--- src/rtl/bht_pkg.sv ---
// rtl/bht_pkg.sv - shared types and counter update rule for branch_history_table
package bht_pkg;

    typedef logic [1:0] cnt_t;

    localparam cnt_t CNT_SNT = 2'b00;
    localparam cnt_t CNT_WNT = 2'b01;
    localparam cnt_t CNT_WT  = 2'b10;
    localparam cnt_t CNT_ST  = 2'b11;

    typedef enum logic {
        CLEAR = 1'b0,
        RUN   = 1'b1
    } state_t;

    function automatic cnt_t next_cnt(input cnt_t cnt, input logic taken);
        cnt_t res;
        res = cnt;
        if (taken && (cnt != CNT_ST)) begin
            res = cnt + 2'b01;
        end else if (!taken && (cnt != CNT_SNT)) begin
            res = cnt - 2'b01;
        end
        return res;
    endfunction

endpackage

--- src/rtl/sat_counter32.sv ---
// rtl/sat_counter32.sv - 32-bit saturating event counter with sync active-low clear
module sat_counter32 (
    input  logic        clk,
    input  logic        rst_n,
    input  logic        inc,
    output logic [31:0] count
);

    always_ff @(posedge clk) begin
        if (!rst_n) begin
            count <= 32'd0;
        end else if (inc && (count != 32'hFFFF_FFFF)) begin
            count <= count + 32'd1;
        end
    end

endmodule

--- src/rtl/branch_history_table.sv ---
// rtl/branch_history_table.sv - 2-bit counter branch predictor with clear engine; BHT_GSHARE_EN adds gshare indexing
module branch_history_table
    import bht_pkg::*;
#(
    parameter int   INDEX_BITS = 6,
    parameter cnt_t CNT_INIT   = CNT_WNT
) (
    input  logic                  clk,
    input  logic                  rst_n,
    input  logic [31:0]           if_pc,
    output logic                  t_nt,
    output logic [INDEX_BITS-1:0] pred_idx,
    input  logic                  ex_valid,
    input  logic [INDEX_BITS-1:0] ex_idx,
    input  logic                  ex_taken,
    input  logic                  ex_pred,
    output logic                  init_done,
    output logic [31:0]           branch_cnt,
    output logic [31:0]           mispred_cnt
);

    localparam int ENTRIES = 2 ** INDEX_BITS;
    localparam logic [INDEX_BITS-1:0] PTR_LAST = '1;

    cnt_t                  bht_mem [ENTRIES];
    state_t                state_q;
    state_t                state_d;
    logic [INDEX_BITS-1:0] ptr_q;
    logic                  clear_wr;
    logic                  train_wr;
    logic                  mispred_inc;
    logic                  unused_pc;

    always_comb begin
        state_d   = state_q;
        init_done = 1'b0;
        clear_wr  = 1'b0;
        train_wr  = 1'b0;
        case (state_q)
            CLEAR: begin
                clear_wr = 1'b1;
                if (ptr_q == PTR_LAST) begin
                    state_d = RUN;
                end
            end
            RUN: begin
                init_done = 1'b1;
                train_wr  = ex_valid;
            end
            default: state_d = CLEAR;
        endcase
    end

    always_ff @(posedge clk) begin
        if (!rst_n) begin
            state_q <= CLEAR;
            ptr_q   <= '0;
        end else begin
            state_q <= state_d;
            if (clear_wr) begin
                ptr_q <= ptr_q + INDEX_BITS'(1);
            end
        end
    end

    // Table has no reset of its own; the clear engine owns initialisation.
    always_ff @(posedge clk) begin
        if (rst_n) begin
            if (clear_wr) begin
                bht_mem[ptr_q] <= CNT_INIT;
            end else if (train_wr) begin
                bht_mem[ex_idx] <= next_cnt(bht_mem[ex_idx], ex_taken);
            end
        end
    end

`ifdef BHT_GSHARE_EN
    logic [INDEX_BITS-1:0] ghr;

    always_ff @(posedge clk) begin
        if (!rst_n || (state_q == CLEAR)) begin
            ghr <= '0;
        end else if (ex_valid) begin
            ghr <= {ghr[INDEX_BITS-2:0], ex_taken};
        end
    end

    assign pred_idx = if_pc[INDEX_BITS+1:2] ^ ghr;
`else
    assign pred_idx = if_pc[INDEX_BITS+1:2];
`endif

    assign unused_pc   = ^{if_pc[31:INDEX_BITS+2], if_pc[1:0]};
    assign t_nt        = init_done & bht_mem[pred_idx][1];
    assign mispred_inc = train_wr & (ex_taken ^ ex_pred);

    sat_counter32 u_branch_cnt (
        .clk   (clk),
        .rst_n (rst_n),
        .inc   (train_wr),
        .count (branch_cnt)
    );

    sat_counter32 u_mispred_cnt (
        .clk   (clk),
        .rst_n (rst_n),
        .inc   (mispred_inc),
        .count (mispred_cnt)
    );

endmodule

--- config.mk ---
export PLATFORM = asap7
export DESIGN_NAME = branch_history_table
export DESIGN_NICKNAME = d
export VERILOG_FILES = /design/src/rtl/bht_pkg.sv /design/src/rtl/sat_counter32.sv /design/src/rtl/branch_history_table.sv
export SDC_FILE = /design/constraint.sdc
export NUM_CORES = 1
export LEC_CHECK = 0
export ABC_AREA = 1
export BUFFER_PORTS_ARGS = -buffer_cell BUFx3_ASAP7_75t_R
export CAP_MARGIN = 30
export CORE_MARGIN = 0.75
export CORE_UTILIZATION = 55
export CORNER = BC
export CTS_CLUSTER_DIAMETER = 8
export DETAILED_ROUTE_END_ITERATION = 10
export GPL_TIMING_DRIVEN = 0
export MAX_ROUTING_LAYER = M5
export PLACE_DENSITY = 0.79
export SYNTH_ARGS = -nofsm -noshare
export SYNTH_HDL_FRONTEND = slang
export SYNTH_SLANG_ARGS = --single-unit
--- constraint.sdc ---
# times in ps, capacitances in fF
create_clock -name clk -period 341 [get_ports clk]
set_clock_uncertainty 5 [all_clocks]
set_input_delay 51.15 -clock clk [delete_from_list [all_inputs] [get_ports clk]]
set_output_delay 51.15 -clock clk [all_outputs]
set_load 0.5 [all_outputs]
==> flow_metrics.py, run 1 <==
metrics = {
    "sta": {
        "worst_pin_slew_ps": 97.8,
        "rsz0062_at_grt": "false",
        "fin_crit_sh": 0.975,
        "slew_headroom": 0.694,
        "finalSetupViolations": 0,
        "clock.fmax_ghz": 3.01,
        "timing.final.ws_setup_ps": 8.55,
        "hold_viol": 0,
        "slew_violations": 0,
        "fin_crit_ps": 332,
        "setup_tns_ps": 0,
    },
    "global_route": {
        "grtUsageTotal": 0.183,
        "grt_pass1_wl_mm": 7.48,
        "grt_pass1_vias": 14100,
        "grt-ovfl-total": 0,
        "grt_max_degree": 21,
    },
    "pwr": {
        "p_leak_nw": 141,
        "clkPwrFrac": 0.387,
        "power_density_mw_per_mm2": 9510,
        "switchingPower_mw": 0.631,
        "p_sw_frac": 0.304,
        "p_comb_frac": 0.159,
        "p_seq_frac": 0.453,
        "ir_drop_mv": 4.45,
        "intPower_mw": 1.44,
    },
    "drt": {
        "wl_per_cell_um": 2.48,
        "vias_per_cell": 7.56,
        "dr.pass1.iters": 4,
        "drc": 0,
        "ant_nets": 0,
        "drt_iter0_markers": 221,
        "dr_total_vias": 14900,
        "drt_wl_total_mm": 4.91,
    },
    "flow_run": {
        "cap_violations": 0,
    },
    "worst_setup_path": {
        "reg2regPathDepth": 11,
        "cp-end-kind": "output port",
        "cp_num_cells": 12,
        "path_buf_inv": 5,
        "cpMaxStageDelayCell": "BUFx2",
        "path_max_fanout": 10,
        "crit_chain": "BUFx2, INVx1, BUFx2, BUFx2, NAND2x1, AO32x1, AOI21x1, NAND2x1, AOI21x1, OAI21x1, AOI21x1, BUFx3",
        "worstSetupPathType": "input port to output port",
        "startpoint_type": "input port",
        "required_ps": 285,
        "max_stage_delay_ps": 35,
        "arrival_ps": 276,
        "cp_top_family": "buffers and inverters",
    },
    "finish": {
        "nNetsFinal": 1868,
        "area_delta_synth_final_pct": 9.33,
        "fin_area_um2": 218,
        "multiInputGateArea_um2": 120,
        "nFillCells": 1940,
        "antenna-diode-count": 0,
        "seq_area_um2": 58.0,
        "drive_gt1_frac": 0.238,
        "fin_util": 0.606,
    },
    "cts": {
        "cts_hold_buf": 0,
        "clock-sinks": 199,
        "cts_buffer_depth": 2,
        "cts_made_buffers": 17,
        "cts-htree-levels": 4,
        "insertion_delay_ps": 68,
        "cts_setup_buffers": 0,
        "cts_tree": "done",
        "root_buffer": "BUFx4",
        "cts_resized": 0,
        "cts.clk_slew.worst_paths_ps": 18,
    },
    "place": {
        "port_buffers": 80,
        "place_area_um2": 210,
        "place.gp.congestion": 0.709,
        "dp_hpwl_mm": 3.73,
        "place_ws_ps": 15.9,
    },
    "synthesis": {
        "yosysMostFrequentCell": "INVx1",
        "yosysTopAreaCellShare": 0.291,
        "synth_nets": 1769,
        "ys_ff_latch": 199,
        "ys_warn_count": 1,
        "netlist_top_cells_count": "INVx1, NOR2x1, NAND2x1",
        "netlist_top_cells_area": "DFFHQNx1, AOI21x1, NOR2x1",
        "synth_top_area_cell": "DFFHQNx1",
        "synth_flop_cell": "DFFHQNx1",
        "synthCells": 1726,
        "syn_area_um2": 199,
        "avgSynthCellArea_um2": 0.115,
        "yosysSeqAreaShare": 0.291,
        "async_flop_share": 0,
        "synth.distinct_cells": 40,
    },
    "floorplan": {
        "core_area_um2": 359,
        "rows": 70,
        "die-area_um2": 422,
        "die_y_um": 20.5,
        "die_w_um": 20.5,
        "start_util": 0.555,
        "io_pins": 115,
    },
    "hold_path": {
        "hold_depth": 4,
        "hp-class": "input port to flop",
    },
    "outcome": {
        "status": "completed",
    },
}
power by group through the flow:
| stage | Clock [mW] | Combinational, mW | Sequential (mW) |
|---|---|---|---|
| CTS | 0.802 | 0.327 | 0.941 |
| floorplan | 0 | 0.283 | 0.968 |
| finish | 0.803 | 0.330 | 0.940 |
| detailed placement | 0 | 0.326 | 0.972 |
| global placement | 0 | 0.323 | 0.972 |
| global route | 0.828 | 0.341 | 0.940 |
layout by cell type, fill, tap and decap left out, types with 5 or more instances in the layout:
master	netlist	layout
BUFx10	0	16
AO32x1	5	5
OR3x1	5	5
BUFx12f	8	8
NOR2x1	218	218
BUFx2	44	44
AND2x2	76	76
BUFx3	28	108
BUFx6f	5	5
AO21x1	99	99
BUFx4f	13	13
AND3x1	54	54
DFFHQNx1	199	199
INVx2	6	6
NAND2x2	6	6
NAND2x1	204	204
OA21x2	113	113
AOI21x1	198	198
AOI211x1	20	20
AND5x1	6	6
AND4x1	9	9
OAI21x1	142	142
INVx1	224	224
XOR2x2	9	9
cell type report:
type / instances / area share
Multi-Input combinational cell: 1191 / 0.552
Sequential cell: 199 / 0.266
Inverter: 234 / 0.0481
Buffer: 102 / 0.0480
Timing Repair Buffer: 80 / 0.0321
Clock buffer: 19 / 0.0195
Tap cell: 140 / 0.0187
Clock inverter: 13 / 0.0150
tightest hold or removal path, stage by stage:
cell and delay (ps):
BUFx3 12, AND2x4 15, AOI21x1 8, AOI211x1 8
flip-flops by register name (all words and copies together) (netlist names):
register / cells
bht_mem: 128
u_branch_cnt.count: 32
u_mispred_cnt.count: 32
ptr_q: 6
state_q: 1
per-layer routing:
layer  share of wire  up-vias  global-route usage  wire (µm)
M3              0.53      946               0.312       2580
M5             0.017        0              0.0215         83
M7                 0        -                   -          0
M4              0.10       95              0.0316        511
M6                 0        0                   -          0
M2              0.35     8114               0.311       1730
M1                 -     5791                   -          -
stage by stage:
stage	hold slack, ps	power, mW	cells
floorplan	30.3	1.25	1726
finish	10.0	2.07	1978
detailed placement	31.6	1.30	1946
global route	8.74	2.11	1978
global placement	31.3	1.29	1946
CTS	8.43	2.07	1978
cell families (layout without fill, tap and decap cells):
group                     Yosys count  count (layout)  share of synthesized area
DFF                               199             199                      0.291
and+or+nand+nor                   600             600                      0.271
buffers and inverters             336             448                      0.105
xor gates and xnor gates           10              10                    0.00805
AOI/OAI and AO/OA                 581             581                      0.324
final timing paths:
path / start / endpoint / slack, ps
min: ex_valid / u_branch_cnt.count[24] / 10
max: if_pc[2] / t_nt / 9
max reg2reg: state_q / bht_mem[15][0] / 43
min reg2reg: u_branch_cnt.count[31] / u_branch_cnt.count[31] / 32
Power figures use the tool's default switching activity.
==> run 2, diff against run 1 <==
BUFFER_PORTS_ARGS = default   (was -buffer_cell BUFx3_ASAP7_75t_R)
DONT_BUFFER_PORTS = 1   (was default)
PLACE_DENSITY = 0.76   (was 0.79)
clock period = 390 ps   (was 341 ps; I/O delays follow)
==> flow_metrics.py, run 2 (synthesis gave the netlist of run 1 again) <==
metrics = {
    "hold_path": {
        "hold_depth": 3,
        "min-delay-start": "ex_valid",
        "hp-class": "input port to flop",
    },
    "sta": {
        "slew_headroom": 0.701,
        "fin_crit_ps": 330,
        "setup_tns_ps": 0,
        "finalSetupViolations": 0,
        "clock.fmax_ghz": 3.03,
        "rsz0062_at_grt": "false",
        "slew_violations": 0,
        "hold_viol": 0,
        "fin_crit_sh": 0.847,
        "worst_pin_slew_ps": 95.6,
    },
    "worst_setup_path": {
        "arrival_ps": 267,
        "required_ps": 327,
        "worstSetupPathType": "input port to output port",
        "r2r_start": "state_q",
        "cp-end-kind": "output port",
        "path_max_fanout": 10,
        "crit_path_end": "t_nt",
        "rr_endpoint": "bht_mem[15][0]",
        "cp-startpoint": "if_pc[2]",
        "r2r_slack_ps": 94,
        "startpoint_type": "input port",
        "reg2regPathDepth": 11,
    },
    "cts": {
        "insertion_delay_ps": 69,
        "cts_buffer_depth": 2,
        "cts-htree-levels": 4,
        "cts_hold_buf": 0,
        "cts_made_buffers": 17,
        "cts_setup_buffers": 0,
        "cts_resized": 0,
        "clock-sinks": 199,
        "cts_tree": "done",
        "root_buffer": "BUFx4",
        "cts.clk_slew.worst_paths_ps": 17,
    },
    "drt": {
        "vias_per_cell": 7.76,
        "ant_nets": 0,
        "dr_total_vias": 14700,
        "wl_per_cell_um": 2.59,
        "drt_wl_total_mm": 4.92,
        "dr.pass1.iters": 4,
        "drc": 0,
        "drt_iter0_markers": 238,
    },
    "finish": {
        "largest_reg_flops": 128,
        "area_delta_synth_final_pct": 5.99,
        "fin_util": 0.588,
        "layout_commonest_cell": "INVx1",
        "seq_area_um2": 58.0,
        "mostFrequentLayoutCells": "INVx1, NOR2x1, NAND2x1",
        "antenna-diode-count": 0,
        "reg_top3": "bht_mem x128, u_branch_cnt.count x32, u_mispred_cnt.count x32",
        "multiInputGateArea_um2": 120,
        "nNetsFinal": 1788,
        "drive_gt1_frac": 0.204,
        "nFillCells": 1942,
        "regMostFlops": "bht_mem",
    },
    "pwr": {
        "intPower_mw": 1.27,
        "ir_drop_mv": 3.97,
        "power_density_mw_per_mm2": 8630,
        "switchingPower_mw": 0.550,
        "p_seq_frac": 0.451,
        "p_sw_frac": 0.302,
        "p_comb_frac": 0.155,
        "clkPwrFrac": 0.394,
        "p_leak_nw": 133,
    },
    "outcome": {
        "status": "completed",
    },
    "floorplan": {
        "core_area_um2": 359,
        "start_util": 0.555,
        "die-area_um2": 422,
        "rows": 70,
        "io_pins": 115,
        "die_y_um": 20.5,
        "die_w_um": 20.5,
    },
    "place": {
        "dp_hpwl_mm": 3.75,
        "place.gp.congestion": 0.704,
        "port_buffers": 0,
    },
    "global_route": {
        "grt_pass1_wl_mm": 7.35,
        "grtUsageTotal": 0.182,
        "grt_max_degree": 21,
        "grt_pass1_vias": 13400,
        "grt-ovfl-total": 0,
    },
    "flow_run": {
        "cap_violations": 0,
    },
}
run 2: stage by stage:
step	area [µm²]	setup WS [ps]	hold slack [ps]	instances	total power, mW
final	211	59.7	3.62	1898	1.82
after global routing	211	56.8	1.09	1898	1.85
after CTS	211	63.8	0.892	1898	1.82
after detailed placement	203	61.0	31.4	1866	1.13
after global placement	203	64.8	31.4	1866	1.13
after floorplan	199	93.6	30.3	1726	1.09
run 2: worst max-delay path: stages:
cell and delay, ps:
BUFx2 21, INVx1 28, BUFx2 33, BUFx2 35
NAND2x1 13, AO32x1 21, AOI21x1 9, NAND2x1 13
AOI21x1 9, OAI21x1 11, AOI21x1 9
run 2: final cells by class:
cell class | instances | share of cell area
Clock inverter | 12 | 0.0159
Buffer | 102 | 0.0495
Tap cell | 140 | 0.0193
Multi-Input combinational cell | 1191 | 0.570
Inverter | 234 | 0.0496
Sequential cell | 199 | 0.275
Clock buffer | 20 | 0.0212
run 2: per-layer routing:
layer,GRT usage,wire length [µm],part of all wire,vias up
M7,-,0,0,-
M4,0.0401,543,0.11,100
M6,-,0,0,0
M3,0.309,2590,0.53,892
M5,0.0228,101,0.021,0
M1,-,-,-,5631
M2,0.303,1690,0.34,8114
run 2: worst min-delay path by stage:
| stage | endpoint | slack, ps |
|---|---|---|
| 6_report | u_branch_cnt.count[24] | 4 |
| 5_1_grt | u_branch_cnt.count[24] | 1 |
| 4_1_cts | u_branch_cnt.count[24] | 0.9 |
| 3_5_place_dp | u_branch_cnt.count[31] | 31 |
| 3_3_place_gp | u_branch_cnt.count[31] | 31 |
| 2_1_floorplan | u_branch_cnt.count[31] | 30 |
run 2: power by group through the flow:
stage               logic, mW  clock network [mW]  registers (mW)
CTS                     0.280               0.718           0.822
global route            0.292               0.740           0.822
detailed placement      0.279                   0           0.850
finish                  0.282               0.719           0.821
global placement        0.277                   0           0.850
floorplan               0.247                   0           0.847
==> run 3, diff against run 2 <==
PLACE_DENSITY = 0.79   (was 0.76)
clock period = 280 ps   (was 390 ps; I/O delays follow)
==> flow_metrics.py, run 3 (synthesis gave the netlist of run 1 again) <==
metrics = {
    "worst_setup_path": {
        "startpoint_type": "input port",
        "worstSetupPathType": "input port to output port",
        "path_max_fanout": 10,
        "cp-end-kind": "output port",
        "r2r_slack_ps": 3,
        "max_stage_delay_ps": 26,
        "r2r_start": "state_q",
        "reg2regPathDepth": 12,
        "required_ps": 233,
        "cpMaxStageDelayCell": "BUFx3",
        "rr_endpoint": "bht_mem[13][1]",
        "critPathMostFrequentCell": "AOI21x1",
        "crit_chain": "BUFx2, INVx2, BUFx3, BUFx4f, NAND2x1, AO32x1, AOI21x1, NAND2x1, AOI21x1, OAI21x1, AOI21x1",
        "arrival_ps": 231,
    },
    "floorplan": {
        "die-area_um2": 422,
        "io_pins": 115,
        "rows": 70,
        "die_y_um": 20.5,
        "die_w_um": 20.5,
        "start_util": 0.555,
        "core_area_um2": 359,
    },
    "hold_path": {
        "hp-class": "input port to flop",
        "min-delay-start": "rst_n",
        "hold_depth": 4,
        "min_to": "u_mispred_cnt.count[19]",
    },
    "drt": {
        "vias_per_cell": 7.76,
        "dr.pass1.iters": 4,
        "wl_per_cell_um": 2.59,
        "drt_wl_total_mm": 4.94,
        "drt_iter0_markers": 261,
        "dr_total_vias": 14800,
        "ant_nets": 0,
        "drc": 0,
    },
    "finish": {
        "regMostFlops": "bht_mem",
        "reg_top3": "bht_mem x128, u_branch_cnt.count x32, u_mispred_cnt.count x32",
        "largest_reg_flops": 128,
        "layout_commonest_cell": "INVx1",
        "antenna-diode-count": 0,
        "area_delta_synth_final_pct": 6.53,
        "drive_gt1_frac": 0.221,
        "nNetsFinal": 1801,
        "fin_area_um2": 212,
        "mostFrequentLayoutCells": "INVx1, NOR2x1, NAND2x1",
    },
    "cts": {
        "cts_tree": "done",
        "cts.clk_slew.worst_paths_ps": 14,
        "cts_made_buffers": 17,
        "root_buffer": "BUFx4",
        "clock-sinks": 199,
        "insertion_delay_ps": 69,
        "cts-htree-levels": 4,
        "cts_buffer_depth": 2,
    },
    "place": {
        "port_buffers": 0,
        "place_area_um2": 203,
        "dp_hpwl_mm": 3.75,
        "place.gp.congestion": 0.705,
    },
    "global_route": {
        "grt_pass1_vias": 13500,
        "grt_pass1_wl_mm": 7.38,
        "grt_max_degree": 20,
        "grtUsageTotal": 0.182,
        "grt-ovfl-total": 0,
    },
    "sta": {
        "fin_crit_ps": 278,
        "timing.hold.ws_ps": 9.05,
        "finalSetupViolations": 0,
        "slew_headroom": 0.721,
        "fin_crit_sh": 0.993,
        "rsz0062_at_grt": "true",
        "worst_pin_slew_ps": 89.3,
        "clock.fmax_ghz": 3.60,
        "hold_viol": 0,
        "slew_violations": 0,
    },
    "pwr": {
        "p_leak_nw": 136,
        "switchingPower_mw": 0.747,
        "p_sw_frac": 0.300,
        "p_comb_frac": 0.160,
        "intPower_mw": 1.75,
        "p_seq_frac": 0.459,
        "power_density_mw_per_mm2": 11700,
        "ir_drop_mv": 4.45,
        "clkPwrFrac": 0.381,
    },
    "flow_run": {
        "cap_violations": 0,
    },
    "outcome": {
        "status": "completed",
    },
}
run 3: final cells by class:
class / count / area [µm²]
buffer: 101 / 10.9
clock inverter: 13 / 2.27
timing repair buffer: 14 / 1.24
clock buffer: 19 / 4.24
multi-input combinational: 1191 / 121
fill: 1850 / 147
tap: 140 / 4.08
sequential: 199 / 58.0
inverter: 234 / 10.6
run 3: how the worst max path moves through the flow:
stage                           from                      to  slack, ps  cells after the start
6_report                    if_pc[2]                    t_nt          2                     11
2_1_floorplan              ex_idx[0]          bht_mem[12][1]         13                     16
3_3_place_gp               ex_idx[2]          bht_mem[17][1]        -28                     14
5_1_grt                      state_q          bht_mem[13][1]         -1                     12
4_1_cts        u_branch_cnt.count[0]  u_branch_cnt.count[18]        0.5                     11
3_5_place_dp               ex_idx[1]          bht_mem[19][1]        -29                     15
run 3: worst max-delay path: cells and delay by family:
family                 cells  cell delay [ps]
buffers and inverters      4               98
AOI/OAI and AO/OA          5               58
and+or+nand+nor            2               24
run 3: power by group through the flow:
stage,logic (mW),clock network [mW],registers [mW]
CTS,0.393,0.952,1.15
global route,0.412,0.983,1.14
detailed placement,0.389,0,1.18
floorplan,0.344,0,1.18
global placement,0.385,0,1.18
finish,0.399,0.951,1.14
run 3: per-stage QoR:
stage,TNS (ps),setup WS (ps),total power [mW],utilization,std cells
floorplan,0,13.0,1.52,-,1726
global placement,-2451,-28.4,1.57,0.566,1866
detailed placement,-2627,-29.0,1.57,0.566,1866
CTS,0,0.543,2.49,0.587,1908
global route,-3.33,-1.27,2.54,0.591,1911
finish,0,1.88,2.49,0.591,1911
run 3: what timing repair did:
action                     CTS  global route
setup buffers                7             4
resized for setup           10            37
setup endpoints to repair   45            86
hold buffers                 3             0
pin swaps                    3             3
hold endpoints to repair     2             0
cloned                       0             0
run 3: layer usage:
layer	vias up	share of wire	GRT usage	wire length, µm
M1	5657	-	-	-
M2	7991	0.33	0.297	1630
M3	1047	0.52	0.308	2580
M4	138	0.12	0.0458	614
M5	0	0.022	0.0244	111
M6	0	0	-	0
M7	-	0	-	0
